**config.mk**
```make
export PLATFORM = ihp-sg13g2
export DESIGN_NAME = window_3x3_gen
export DESIGN_NICKNAME = d
export VERILOG_FILES = /design/src/rtl/window_3x3_gen.sv
export SDC_FILE = /design/constraint.sdc
export NUM_CORES = 1
export LEC_CHECK = 0
export BUFFER_PORTS_ARGS = -buffer_cell sg13g2_buf_2
export CORE_UTILIZATION = 47
export DETAILED_ROUTE_END_ITERATION = 8
export HOLD_SLACK_MARGIN = 0.03
export PLACE_DENSITY = 0.78
export SYNTH_ARGS = -nofsm -noshare
export SYNTH_HDL_FRONTEND = slang
export SYNTH_SLANG_ARGS = --single-unit
```
**constraint.sdc**
```tcl
create_clock -name clk -period 8.91 [get_ports clk]
set_clock_uncertainty 0.2 [all_clocks]
set_input_delay 0.891 -clock clk [delete_from_list [all_inputs] [get_ports clk]]
set_output_delay 0.891 -clock clk [all_outputs]
set_load 0.02 [all_outputs]
```
**src/rtl/window_3x3_gen.sv**
```systemverilog
// Raster RGB stream -> registered 3x3 neighbourhood per channel, interior windows only.
// Latency 1 cycle from the completing pixel; no backpressure, accepts one pixel per cycle.
module window_3x3_gen #(
  parameter int IMG_W = 16,
  parameter int IMG_H = 16
) (
  input  logic        clk,
  input  logic        reset,
  input  logic        in_valid,
  input  logic        in_sof,
  input  logic [7:0]  in_r,
  input  logic [7:0]  in_g,
  input  logic [7:0]  in_b,
  output logic [71:0] win_r,
  output logic [71:0] win_g,
  output logic [71:0] win_b,
  output logic        win_valid,
  output logic        win_last
);

  localparam int CW = (IMG_W > 1) ? $clog2(IMG_W) : 1;
  localparam int RW = (IMG_H > 1) ? $clog2(IMG_H) : 1;

  logic [CW-1:0] col_q, col_d, cur_col;
  logic [RW-1:0] row_q, row_d, cur_row;
  logic          emit, last_px;
  logic          win_valid_q, win_last_q;

  logic [7:0]  pix     [3];
  logic [7:0]  line1_q [3][IMG_W];
  logic [7:0]  line2_q [3][IMG_W];
  // Columns packed as {row, row-1, row-2}; s1 holds col-1, s2 holds col-2.
  logic [23:0] col_new [3];
  logic [23:0] s1_q    [3];
  logic [23:0] s2_q    [3];
  logic [71:0] win_d   [3];
  logic [71:0] win_q   [3];

  assign pix[0] = in_r;
  assign pix[1] = in_g;
  assign pix[2] = in_b;

  always_comb begin
    cur_col = in_sof ? '0 : col_q;
    cur_row = in_sof ? '0 : row_q;
    last_px = (cur_col == CW'(IMG_W - 1)) && (cur_row == RW'(IMG_H - 1));
    emit    = in_valid && (cur_col >= CW'(2)) && (cur_row >= RW'(2));
    if (cur_col == CW'(IMG_W - 1)) begin
      col_d = '0;
      row_d = (cur_row == RW'(IMG_H - 1)) ? '0 : cur_row + RW'(1);
    end else begin
      col_d = cur_col + CW'(1);
      row_d = cur_row;
    end
    for (int ch = 0; ch < 3; ch++) begin
      col_new[ch] = {pix[ch], line1_q[ch][cur_col], line2_q[ch][cur_col]};
      win_d[ch]   = {col_new[ch][23:16], s1_q[ch][23:16], s2_q[ch][23:16],
                     col_new[ch][15:8],  s1_q[ch][15:8],  s2_q[ch][15:8],
                     col_new[ch][7:0],   s1_q[ch][7:0],   s2_q[ch][7:0]};
    end
  end

  // Line storage is never cleared: the interior-only gate keeps stale rows out of windows.
  always_ff @(posedge clk) begin
    if (in_valid) begin
      for (int ch = 0; ch < 3; ch++) begin
        line2_q[ch][cur_col] <= line1_q[ch][cur_col];
        line1_q[ch][cur_col] <= pix[ch];
      end
    end
  end

  always_ff @(posedge clk or posedge reset) begin
    if (reset) begin
      col_q       <= '0;
      row_q       <= '0;
      win_valid_q <= 1'b0;
      win_last_q  <= 1'b0;
      for (int ch = 0; ch < 3; ch++) begin
        s1_q[ch]  <= '0;
        s2_q[ch]  <= '0;
        win_q[ch] <= '0;
      end
    end else begin
      win_valid_q <= emit;
      win_last_q  <= emit && last_px;
      if (in_valid) begin
        col_q <= col_d;
        row_q <= row_d;
        for (int ch = 0; ch < 3; ch++) begin
          s2_q[ch] <= s1_q[ch];
          s1_q[ch] <= col_new[ch];
        end
      end
      if (emit) begin
        for (int ch = 0; ch < 3; ch++) begin
          win_q[ch] <= win_d[ch];
        end
      end
    end
  end

  assign win_r     = win_q[0];
  assign win_g     = win_q[1];
  assign win_b     = win_q[2];
  assign win_valid = win_valid_q;
  assign win_last  = win_last_q;

endmodule
```
Yosys cells after proc, flatten, opt, wreduce, memory -nomap -nowiden
Memory sizes are Yosys's and may differ from the RTL's. Index checks and enable logic that the tools add are counted.

Logic and storage cells: 56. Bits in registers: 370. Memories kept: 2. Input bits: 28. Memory bits (writable): 768. Output and inout port bits: 218.

Bitwise logic cells: 1. $lt $le $gt $ge: 4. $add $sub $neg: 2. Reduce and logical (&&, ||, !) cells: 5. Equal/unequal tests: 2. Muxes and demuxes: 27.

Memories: line1_q (words 3, width 128, rd ports 3, clocked after memory_dff 0, write ports 3, RTL line 30) `logic [7:0] line1_q [3][IMG_W];`; line2_q (words 3, width 128, rd ports 3, clocked after memory_dff 0, write ports 3, RTL line 31) `logic [7:0] line2_q [3][IMG_W];`.

Operators by type and width (count): $bmux 8 s4 (6); $mux 128 (1); $mux 8 (13); $demux 8 s4 (1); $mux 4 (5); $add 4x1->4 const B (2); $eq 4x4->1 const B (2); $ge 4x2->1 const B (2); $ge 5x5->1 const B (1); $logic_and 1x1->1 (5); $lt 5x1->1 const B (1); $not 4->5 (1); $mux 1 (1).

Longest topological paths before layout
Gate-level depths: netlist of the first run.

Depth after elaboration: 7. Mapped depth: 11. Mapped depth without buffers: 6.

Least setup slack after synthesis of the first run
Ideal clock, no wire load.

Path type: input port to flip-flop. Start: input port in_sof. End: register s1_q[15] (netlist bit). Data required time: 8.582 ns. Setup time: 0.128 ns. Path slack: 6.799 ns. Arrival time: 1.783 ns. Stages: 10. Buffers on the path: 5. Path through: buf_8 nand2b_1 buf_8 nor2_2 buf_8 buf_8 a221oi_1 buf_8 and3_1 a21oi_1.

Longest elaborated chain between the ends: 5.

RTL lines: start: declaration (RTL line 10) `input logic in_sof,`; $mux 4 (RTL line 44) `cur_col = in_sof ? '0 : col_q;`; $not 4->5 (implied by the code) (RTL line 56) `col_new[ch] = {pix[ch], line1_q[ch][cur_col], line2_q[ch][cur_col]};`; $bmux 8 s4 (RTL line 56); $mux 8 (implied by the code) (2 in a row) (RTL line 56); end signal: indexed assignment (RTL line 92) `s1_q[ch] <= col_new[ch];`; end: declaration (RTL line 34) `logic [23:0] s1_q [3];`.

No other way between the ends. The select of a mux whose other input is x is not followed. A chain may end at the register's enable or synchronous reset.

Final worst setup path of the first run
Start: register col_q[1]. End: register s1_q[27] (netlist bit).

Longest elaborated chain between the ends: 5.

RTL lines: start: declaration (RTL line 24) `logic [CW-1:0] col_q, col_d, cur_col;`; start signal: assignment (RTL line 88) `col_q <= col_d;`; $mux 4 (RTL line 44); $not 4->5 (implied by the code) (RTL line 56); $bmux 8 s4 (RTL line 56); $mux 8 (implied by the code) (2 in a row) (RTL line 56).

No other way between the ends. The select of a mux whose other input is x is not followed.

==> results of run 1 <==
==> worst min path at each step <==
stage,start,to
CTS,line2_q[0][101],line2_q[0][101]
global route,line2_q[0][179],line2_q[0][179]
detailed placement,line2_q[0][149],line2_q[0][149]
floorplan,line2_q[0][149],line2_q[0][149]
finish,line2_q[0][183],line2_q[0][183]
global placement,line2_q[0][101],line2_q[0][101]
==> where the power goes <==
group          switching (mW)  internal [mW]  total, mW
combinational            1.31           1.06       2.37
sequential              0.489           8.55       9.04
clock                    1.61           3.39       5.01
==> kinds of logic after synthesis <==
group / after synthesis
flops: 1138
simple gates: 844
mux: 831
compound gates: 776
buf+inv: 496
other cells: 1
==> layout make-up <==
type,instances,area (um^2),share of cell area [%]
tie,768,5570,5.11
timing repair buffer,777,6080,5.58
sequential,1138,55700,51.1
multi-input combinational,2451,31800,29.1
inverter,75,426,0.391
clock buffer,208,9430,8.65
==> flip-flops by register name (all words and copies together) (netlist names) <==
| name | flops |
|---|---|
| s2_q | 72 |
| row_q | 4 |
| win_r | 72 |
| line1_q | 384 |
| col_q | 4 |
| line2_q | 384 |
| s1_q | 72 |
| win_last | 1 |
| win_g | 72 |
| win_valid | 1 |
| win_b | 72 |
==> through the flow <==
| stage | std cells | setup slack (ns) |
|---|---|---|
| 2_1_floorplan | 4853 | 1.38 |
| 3_3_place_gp | 5209 | 5.11 |
| 3_5_place_dp | 5209 | 5.08 |
| 4_1_cts | 5417 | 5.22 |
| 5_1_grt | 5417 | 5.02 |
| 6_report | 5417 | 5.16 |
==> metal layers <==
layer	vias to the layer above	part of all wire, %
Metal5	-	0.17
Metal1	17200	-
Metal3	1230	43
Metal4	41	5.4
Metal2	16900	52
==> synthesized netlist by cell type (49+ instances only) <==
| cell | n | area [um^2] |
|---|---|---|
| buf_4 | 137 | 1990 |
| buf_1 | 74 | 537 |
| dfrbpq_1 | 1138 | 55700 |
| a221oi_1 | 64 | 929 |
| a21oi_1 | 85 | 771 |
| nor2_1 | 49 | 356 |
| o21ai_1 | 492 | 4460 |
| mux2_1 | 740 | 13400 |
| inv_1 | 71 | 386 |
| mux4_1 | 91 | 3470 |
| nand2_1 | 473 | 3430 |
| nor2b_1 | 56 | 508 |
| a22oi_1 | 106 | 1150 |
| buf_8 | 152 | 3590 |
| and2_1 | 87 | 789 |
==> worst max-delay path, delay by kind of cell, from the launching register on <==
family / cells / cell delay [ns]
buffers and inverters: 8 / 2.17
AND/OR/NAND/NOR: 2 / 0.41
flip-flops: 1 / 0.34
multiplexers: 1 / 0.34
AO/OA/AOI/OAI: 1 / 0.15
==> impl_metrics.py, run 1 <==
metrics = {
    "power": {
        "vdd_drop_max_v": 0.00292,
        "pwr_density_cell_mw_per_mm2": 151,
        "totalPowerFinal_mw": 16.4,
        "p_leak_nw": 6560,
    },
    "cells_and_area": {
        "layout_common_cells": "dfrbpq_1, tiehi, mux2_1",
        "area_growth_pct": 14.7,
        "fin_area_mm2": 0.109,
        "final_common_cell": "dfrbpq_1",
        "fillCellCount": 9898,
        "final_layout_size_suffix_gt1_share_pct": 9.49,
        "post-route-util_pct": 54.4,
        "antenna_cells": 0,
        "nNetsFinal": 5431,
    },
    "timing": {
        "drv_fanout": 1,
        "slew_headroom_pct": 43.7,
        "fmax_ghz": 0.267,
        "tns_ns": 0,
        "whs_ns": 0.0799,
        "setup_viol": 0,
        "min_period_ns": 3.75,
        "worst_pin_slew_ns": 1.41,
        "rsz0062_at_grt": "false",
        "slew_violations": 0,
        "finalCritPeriodShare_pct": 42.1,
        "hold_viol_final": 0,
    },
    "critical_path": {
        "critPathCapture": "s1_q[27]",
        "end_kind": "flip-flop",
        "slowest_delay_ns": 0.39,
        "reg2reg_to": "s1_q[27]",
        "path_class": "reg -> reg",
        "critPathArrivalTime_ns": 3.82,
        "path_cells": "buf_1 -> buf_1 -> buf_1 -> buf_1 -> buf_1 -> buf_1 -> buf_1 -> buf_1 -> mux4_1 -> and2_1 -> nor4_2 -> a21oi_1",
        "cp-start-kind": "flip-flop",
        "cp_max_fo": 8,
        "r2r_start": "col_q[1]",
        "cp_slowest_cell": "buf_1",
        "worst_path_most_repeated_cell": "buf_1",
        "cp-startpoint": "col_q[1]",
        "r2r_cells": 12,
        "timing.reg2reg.setup_slack_ns": 5.16,
        "required_ns": 8.98,
    },
    "die": {
        "rows": 118,
        "dieWidth_um": 485,
        "initial_core_util_pct": 47.5,
        "io_pins": 246,
        "tapCellCount": 0,
        "die_area_mm2": 0.235,
        "coreArea_mm2": 0.200,
        "chipHeight_um": 485,
    },
    "clocking": {
        "insertion_delay_ns": 0.42,
        "cts_buffers": 192,
        "cts_tree": "done",
        "h-tree-depth": 5,
        "post-cts-setup-buffer-count": 0,
        "cts_root_buffer": "buf_16",
        "clkTransAtPathRegs_ns": 0.02,
        "cts-hold-fix-buffers": 0,
        "cts_buffer_depth": 4,
        "clock_sinks": 1138,
        "cts_resized": 0,
    },
    "global_route": {
        "grtUsagemetal3_pct": 17.0,
        "grtUsagemetal2_pct": 26.9,
        "antenna_found_initial": 1,
        "grt_pass1_wl_mm": 296,
        "overflow": 0,
        "grt_use_total_pct": 10.9,
        "grt_use_metal4_pct": 0.609,
        "grt_busiest_layer": "Metal2",
        "grt_start_max_net_pins": 17,
        "first_global_vias": 36300,
    },
    "placed_design": {
        "hpwl_mm": 155,
        "io_buffers": 245,
        "gp_congestion": 0.509,
        "place_area_mm2": 0.0996,
    },
    "min_path": {
        "holdCritPathClass": "reg -> reg",
        "whs_path_depth": 2,
    },
    "drt": {
        "dr.first_iter.drc_count": 2393,
        "ant_nets": 0,
        "drc_errors": 0,
        "routed-wl-metal4_mm": 10.9,
        "wl_metal2_mm": 105,
        "wl_per_cell_um": 37.5,
        "num_vias": 35400,
        "wl_metal3_mm": 87.2,
        "vias_per_cell": 6.54,
        "drt_pass1_iterations": 5,
        "wl_mm": 203,
    },
    "synthesis": {
        "synth_cell_types": 37,
        "syn_area_per_cell_um2": 23.3,
        "synth_compound_area_share_pct": 8.08,
        "synth-simple-area-share_pct": 7.57,
        "synth_xor_xnor_area_share_pct": 0,
        "synth_ff_type": "dfrbpq_1",
        "yosys-mux-area-fraction_pct": 17.8,
        "synth_comb_area_leader": "multiplexers",
        "yosysSeqAreaShare_pct": 58.6,
        "synthCells": 4086,
        "ys_warn_count": 3,
        "synth_area_mm2": 0.0951,
        "synth-seq-cells": 1138,
    },
    "flow_run": {
        "cap_violations": 0,
    },
    "run_status": {
        "failed_checks": "max-fanout violations",
        "outcome": "finished with violations",
    },
}
(Power assumes the default switching activity.)
==> run 2, diff against run 1 <==
==> constraint.sdc (replaced) <==
create_clock -name clk -period 3.9 [get_ports clk]
set_clock_uncertainty 0.2 [all_clocks]
set_input_delay 0.39 -clock clk [delete_from_list [all_inputs] [get_ports clk]]
set_output_delay 0.39 -clock clk [all_outputs]
set_load 0.02 [all_outputs]
==> run 2 against run 1 <==
  * The flow still finishes with violations (max-fanout violations)
  * Design area increased by 0.80%
  * Clock-buffer cell count did not move
  * Sequential share of layout area is 0.40 points lower
  * Power is 130% higher
  * Critical path depth down 2
  * Combinational power up 130%
  * Sequential cell count stayed put
  * Clock power up 130%
  * Fmax rose by 23%
==> impl_metrics.py, run 2 (synthesis results as in run 1) <==
metrics = {
    "run_status": {
        "outcome": "finished with violations",
        "failed_checks": "max-fanout violations",
    },
    "timing": {
        "fmax_ghz": 0.328,
        "rsz0062_at_grt": "false",
        "min_period_ns": 3.05,
        "slew_headroom_pct": 68.0,
        "finalCritPeriodShare_pct": 78.3,
        "tns_ns": 0,
        "fin_ws_ns": 0.847,
        "slew_violations": 0,
        "drv_fanout": 1,
        "setup_viol": 0,
        "hold_viol_final": 0,
        "whs_ns": 0.0812,
        "worst_pin_slew_ns": 0.801,
    },
    "clocking": {
        "cts_buffer_depth": 4,
        "cts_tree": "done",
        "cts_buffers": 192,
        "post-cts-setup-buffer-count": 0,
        "insertion_delay_ns": 0.41,
        "cts_root_buffer": "buf_16",
        "h-tree-depth": 5,
        "clkTransAtPathRegs_ns": 0.03,
        "clock_sinks": 1138,
    },
    "global_route": {
        "overflow": 0,
        "antenna_found_initial": 1,
        "grt_start_max_net_pins": 17,
        "grt_use_total_pct": 11.0,
        "grt_pass1_wl_mm": 298,
        "first_global_vias": 36600,
    },
    "drt": {
        "drt_pass1_iterations": 5,
        "vias_per_cell": 6.53,
        "ant_nets": 0,
        "drc_errors": 0,
        "wl_mm": 205,
        "wl_per_cell_um": 37.3,
        "num_vias": 35900,
        "dr.first_iter.drc_count": 2486,
    },
    "placed_design": {
        "gp_congestion": 0.501,
        "preCtsSetupSlack_ns": 0.855,
        "io_buffers": 245,
        "place_area_mm2": 0.100,
        "hpwl_mm": 156,
        "place_inst": 5263,
    },
    "cells_and_area": {
        "post-route-util_pct": 54.9,
        "layout_common_cells": "dfrbpq_1, tiehi, mux2_1",
        "reg_top3": "line1_q (384), line2_q (384)",
        "final_common_cell": "dfrbpq_1",
        "fin_area_mm2": 0.110,
        "nNetsFinal": 5507,
        "layout.cells.non_filler": 5493,
        "final_layout_size_suffix_gt1_share_pct": 10.0,
        "antenna_cells": 0,
        "area_growth_pct": 15.6,
    },
    "critical_path": {
        "end_kind": "flip-flop",
        "required_ns": 3.97,
        "cp-start-kind": "flip-flop",
        "path_class": "reg -> reg",
        "cp_max_fo": 8,
        "critPathArrivalTime_ns": 3.13,
    },
    "power": {
        "totalPowerFinal_mw": 37.5,
        "vdd_drop_max_v": 0.0317,
        "pwr_density_cell_mw_per_mm2": 341,
        "p_leak_nw": 6520,
    },
    "flow_run": {
        "cap_violations": 0,
    },
    "die": {
        "initial_core_util_pct": 47.5,
        "tapCellCount": 0,
        "dieWidth_um": 485,
        "chipHeight_um": 485,
        "die_area_mm2": 0.235,
        "rows": 118,
        "io_pins": 246,
        "coreArea_mm2": 0.200,
    },
    "min_path": {
        "holdCritPathClass": "reg -> reg",
    },
}
run 2: layout make-up:
class                   count  area [um^2]
clock buffers             208         9430
fillers                  9817        90500
inverters                  75          432
multi-input cells        2451        31800
flip-flops and latches   1138        55700
tie cells                 768         5570
repair buffers            853         6950
run 2: power breakdown:
part	switching [mW]	total [mW]	internal [mW]
Combinational	2.93	5.38	2.45
Sequential	1.13	20.7	19.5
Clock	3.67	11.4	7.75
Total	7.74	37.5	29.7
run 2: critical path, cell delays in order, from the launching register on:
cell      delay, ns
dfrbpq_1       0.33
buf_1          0.32
buf_2          0.24
buf_1          0.32
mux2_1         0.24
a22oi_1        0.08
o21ai_1        0.06
a221oi_1       0.46
buf_1          0.30
buf_1          0.25
a22oi_1        0.10
run 2: layer usage:
metal | vias to the layer above | track usage (%) | routed length, um
Metal3 | 1173 | 17.3 | 89000
Metal5 | - | 0.112 | 758
Metal1 | 17400 | - | -
Metal2 | 17300 | 26.8 | 105000
Metal4 | 37 | 0.535 | 10600
run 2: worst paths after layout:
path	start	to	slack, ns	cells after the start
hold / removal	win_b[17]	win_b[17]	0.08	2
max in group asynchronous	reset	s2_q[42]	2.41	6
min in group asynchronous	reset	s1_q[63]	0.21	3
setup / recovery	col_q[1]	s1_q[12]	0.85	10
hold reg to reg	win_b[17]	win_b[17]	0.08	2
setup reg to reg	col_q[1]	s1_q[12]	0.85	10
run 2: what timing repair did:
action	4_1_cts	5_1_grt
gates resized for setup	0	0
hold buffers	22	0
hold endpoints to repair	85	0
endpoints found under the setup margin	0	0
==> run 3, diff against run 2 <==
--- a/config.mk
+++ b/config.mk
@@ -5,11 +5,12 @@
 export SDC_FILE = /design/constraint.sdc
 export NUM_CORES = 1
 export LEC_CHECK = 0
+export ABC_AREA = 1
 export BUFFER_PORTS_ARGS = -buffer_cell sg13g2_buf_2
 export CORE_UTILIZATION = 47
 export DETAILED_ROUTE_END_ITERATION = 8
 export HOLD_SLACK_MARGIN = 0.03
-export PLACE_DENSITY = 0.78
+export PLACE_DENSITY = 0.81
 export SYNTH_ARGS = -nofsm -noshare
 export SYNTH_HDL_FRONTEND = slang
 export SYNTH_SLANG_ARGS = --single-unit
==> constraint.sdc (replaced) <==
create_clock -name clk -period 2.6 [get_ports clk]
set_clock_uncertainty 0.2 [all_clocks]
set_input_delay 0.26 -clock clk [delete_from_list [all_inputs] [get_ports clk]]
set_output_delay 0.26 -clock clk [all_outputs]
set_load 0.02 [all_outputs]
==> run 3 against run 2 <==
  * The run still ends with max-fanout violations unresolved
  * Clock-buffer cell count stayed put
  * Worst hold slack better by 0.0013 ns
  * Core utilization is 0.93 points higher
  * Highest routed layer unchanged
==> impl_metrics.py, run 3 <==
metrics = {
    "run_status": {
        "outcome": "finished with violations",
        "failed_checks": "max-fanout violations",
    },
    "power": {
        "totalPowerFinal_mw": 55.3,
        "pwr_density_cell_mw_per_mm2": 479,
        "vdd_drop_max_v": 0.0161,
        "p_leak_nw": 6500,
    },
    "clocking": {
        "cts_buffers": 192,
        "h-tree-depth": 5,
        "insertion_delay_ns": 0.42,
        "clkTransAtPathRegs_ns": 0.02,
        "cts_root_buffer": "buf_16",
        "cts_buffer_depth": 4,
        "cts_tree": "done",
        "clock_sinks": 1138,
        "post-cts-setup-buffer-count": 0,
    },
    "global_route": {
        "grt_pass1_wl_mm": 344,
        "grt_use_total_pct": 12.1,
        "grt_start_max_net_pins": 17,
        "first_global_vias": 45000,
        "antenna_found_initial": 0,
        "overflow": 0,
    },
    "die": {
        "rows": 120,
        "chipHeight_um": 491,
        "coreArea_mm2": 0.207,
        "die_area_mm2": 0.241,
        "dieWidth_um": 491,
        "io_pins": 246,
        "initial_core_util_pct": 47.3,
        "tapCellCount": 0,
    },
    "timing": {
        "rsz0062_at_grt": "false",
        "tns_ns": 0,
        "hold_viol_final": 0,
        "worst_pin_slew_ns": 0.602,
        "fin_ws_ns": 0.115,
        "fmax_ghz": 0.402,
        "slew_violations": 0,
        "setup_viol": 0,
        "slew_headroom_pct": 76.0,
        "finalCritPeriodShare_pct": 95.6,
        "drv_fanout": 1,
        "whs_ns": 0.0825,
        "min_period_ns": 2.48,
    },
    "synthesis": {
        "synth_compound_area_share_pct": 5.64,
        "synth-seq-cells": 1138,
        "synth_common_cells": "nand2_1, dfrbpq_1, nor2_1, a21oi_1, nand3_1",
        "synth_xor_xnor_area_share_pct": 0.0296,
        "yosys-mux-area-fraction_pct": 0.889,
        "synth_top_cell_by_area": "dfrbpq_1",
        "synthCells": 6182,
        "syn_area_per_cell_um2": 15.8,
        "synth-simple-area-share_pct": 28.7,
        "yosysSeqAreaShare_pct": 56.9,
        "yosys-top-cells-area": "dfrbpq_1, nand2_1, nor2_1",
        "synth_top_cell_area_share_pct": 56.9,
        "ys_warn_count": 3,
        "synth_area_mm2": 0.0979,
        "synth_cell_types": 24,
        "synth_ff_type": "dfrbpq_1",
        "yosysMostFrequentCell": "nand2_1",
        "synth_comb_area_leader": "simple AND/OR/NAND/NOR gates",
    },
    "critical_path": {
        "path_cells": "dlygate4sd3_1 -> buf_2 -> nor2_2 -> buf_1 -> buf_1 -> buf_1 -> nand3_1 -> nand2_1 -> nor2_1 -> nor2_1 -> nor2_1 -> nand2_2 -> buf_8 -> buf_1 -> nand2_1 -> nand2_1",
        "critPathBufInv": 7,
        "timing.reg2reg.setup_slack_ns": 0.17,
        "slowest_delay_ns": 0.39,
        "required_ns": 2.69,
        "cp_max_fo": 8,
        "cp-start-kind": "input port",
        "critPathArrivalTime_ns": 2.58,
        "worst_path_most_repeated_cell": "buf_1",
        "path_class": "in -> reg",
        "cp_top_family": "buffers and inverters",
        "end_kind": "flip-flop",
        "cp_slowest_cell": "dlygate4sd3_1",
    },
    "cells_and_area": {
        "reg_top3": "line1_q (384), line2_q (384)",
        "final_common_cell": "nand2_1",
        "final_layout_size_suffix_gt1_share_pct": 8.43,
        "layout_common_cells": "nand2_1, dfrbpq_1, nor2_1",
        "nNetsFinal": 7769,
        "area_growth_pct": 17.8,
        "antenna_cells": 0,
    },
    "placed_design": {
        "io_buffers": 245,
        "gp_congestion": 0.538,
        "preCtsSetupSlack_ns": -0.163,
        "hpwl_mm": 170,
    },
    "drt": {
        "drc_errors": 0,
        "dr.first_iter.drc_count": 3389,
        "ant_nets": 0,
        "drt_pass1_iterations": 8,
        "wl_per_cell_um": 29.7,
        "num_vias": 46400,
        "wl_mm": 231,
        "vias_per_cell": 5.98,
    },
    "min_path": {
        "holdCritPathClass": "reg -> reg",
    },
    "flow_run": {
        "cap_violations": 0,
    },
}
run 3: cell families after synthesis:
group | count (synthesis)
buffers and inverters | 613
AOI/OAI and AO/OA | 608
other | 1
muxes | 48
DFF | 1138
and+or+nand+nor | 3772
xor gates and xnor gates | 2
run 3: power breakdown:
part	switching (mW)	total, mW	internal [mW]
Sequential	1.60	31.3	29.7
Clock	5.56	17.2	11.6
Combinational	4.40	6.79	2.40
run 3: tightest hold or removal path, stage by stage, from the launching register on:
cell and delay, ns:
dfrbpq_1 0.17, nand2_1 0.04, o21ai_1 0.04
run 3: final timing paths:
check,endpoint,cells after the start,from
max,line2_q[0][220],16,in_sof
min,s2_q[43],2,s1_q[43]
max reg2reg,line2_q[0][220],14,col_q[0]
min reg2reg,s2_q[43],2,s1_q[43]
max in group asynchronous,win_g[69],6,reset
min in group asynchronous,win_r[18],4,reset
run 3: through the flow:
stage / area, um^2 / util (%) / std cells
after floorplan: 103000 / - / 6949
after global placement: 105000 / 51.0 / 7515
after detailed placement: 105000 / 51.0 / 7516
after CTS: 115000 / 55.8 / 7755
after global routing: 115000 / 55.8 / 7755
final: 115000 / 55.8 / 7755
run 3: layout make-up:
class | count | area, um^2
clock buffers | 208 | 9430
inverters | 154 | 916
fillers | 10600 | 91500
multi-input cells | 4430 | 34500
repair buffers | 1057 | 9190
tie cells | 768 | 5570
flip-flops and latches | 1138 | 55700
run 3: repair_timing:
item,in CTS,in global routing
hold endpoints to repair,163,0
hold buffers,31,0
endpoints found under the setup margin,8,0
resized for setup,1,0
run 3: layer usage:
metal | part of all wire [%] | track usage, % | wire, um | up-vias
Metal4 | 7.8 | 1.21 | 18000 | 28
Metal1 | - | - | - | 22600
Metal2 | 49 | 29.6 | 113000 | 21700
Metal3 | 43 | 18.6 | 99500 | 2010
Metal5 | 0.067 | 0 | 154 | -
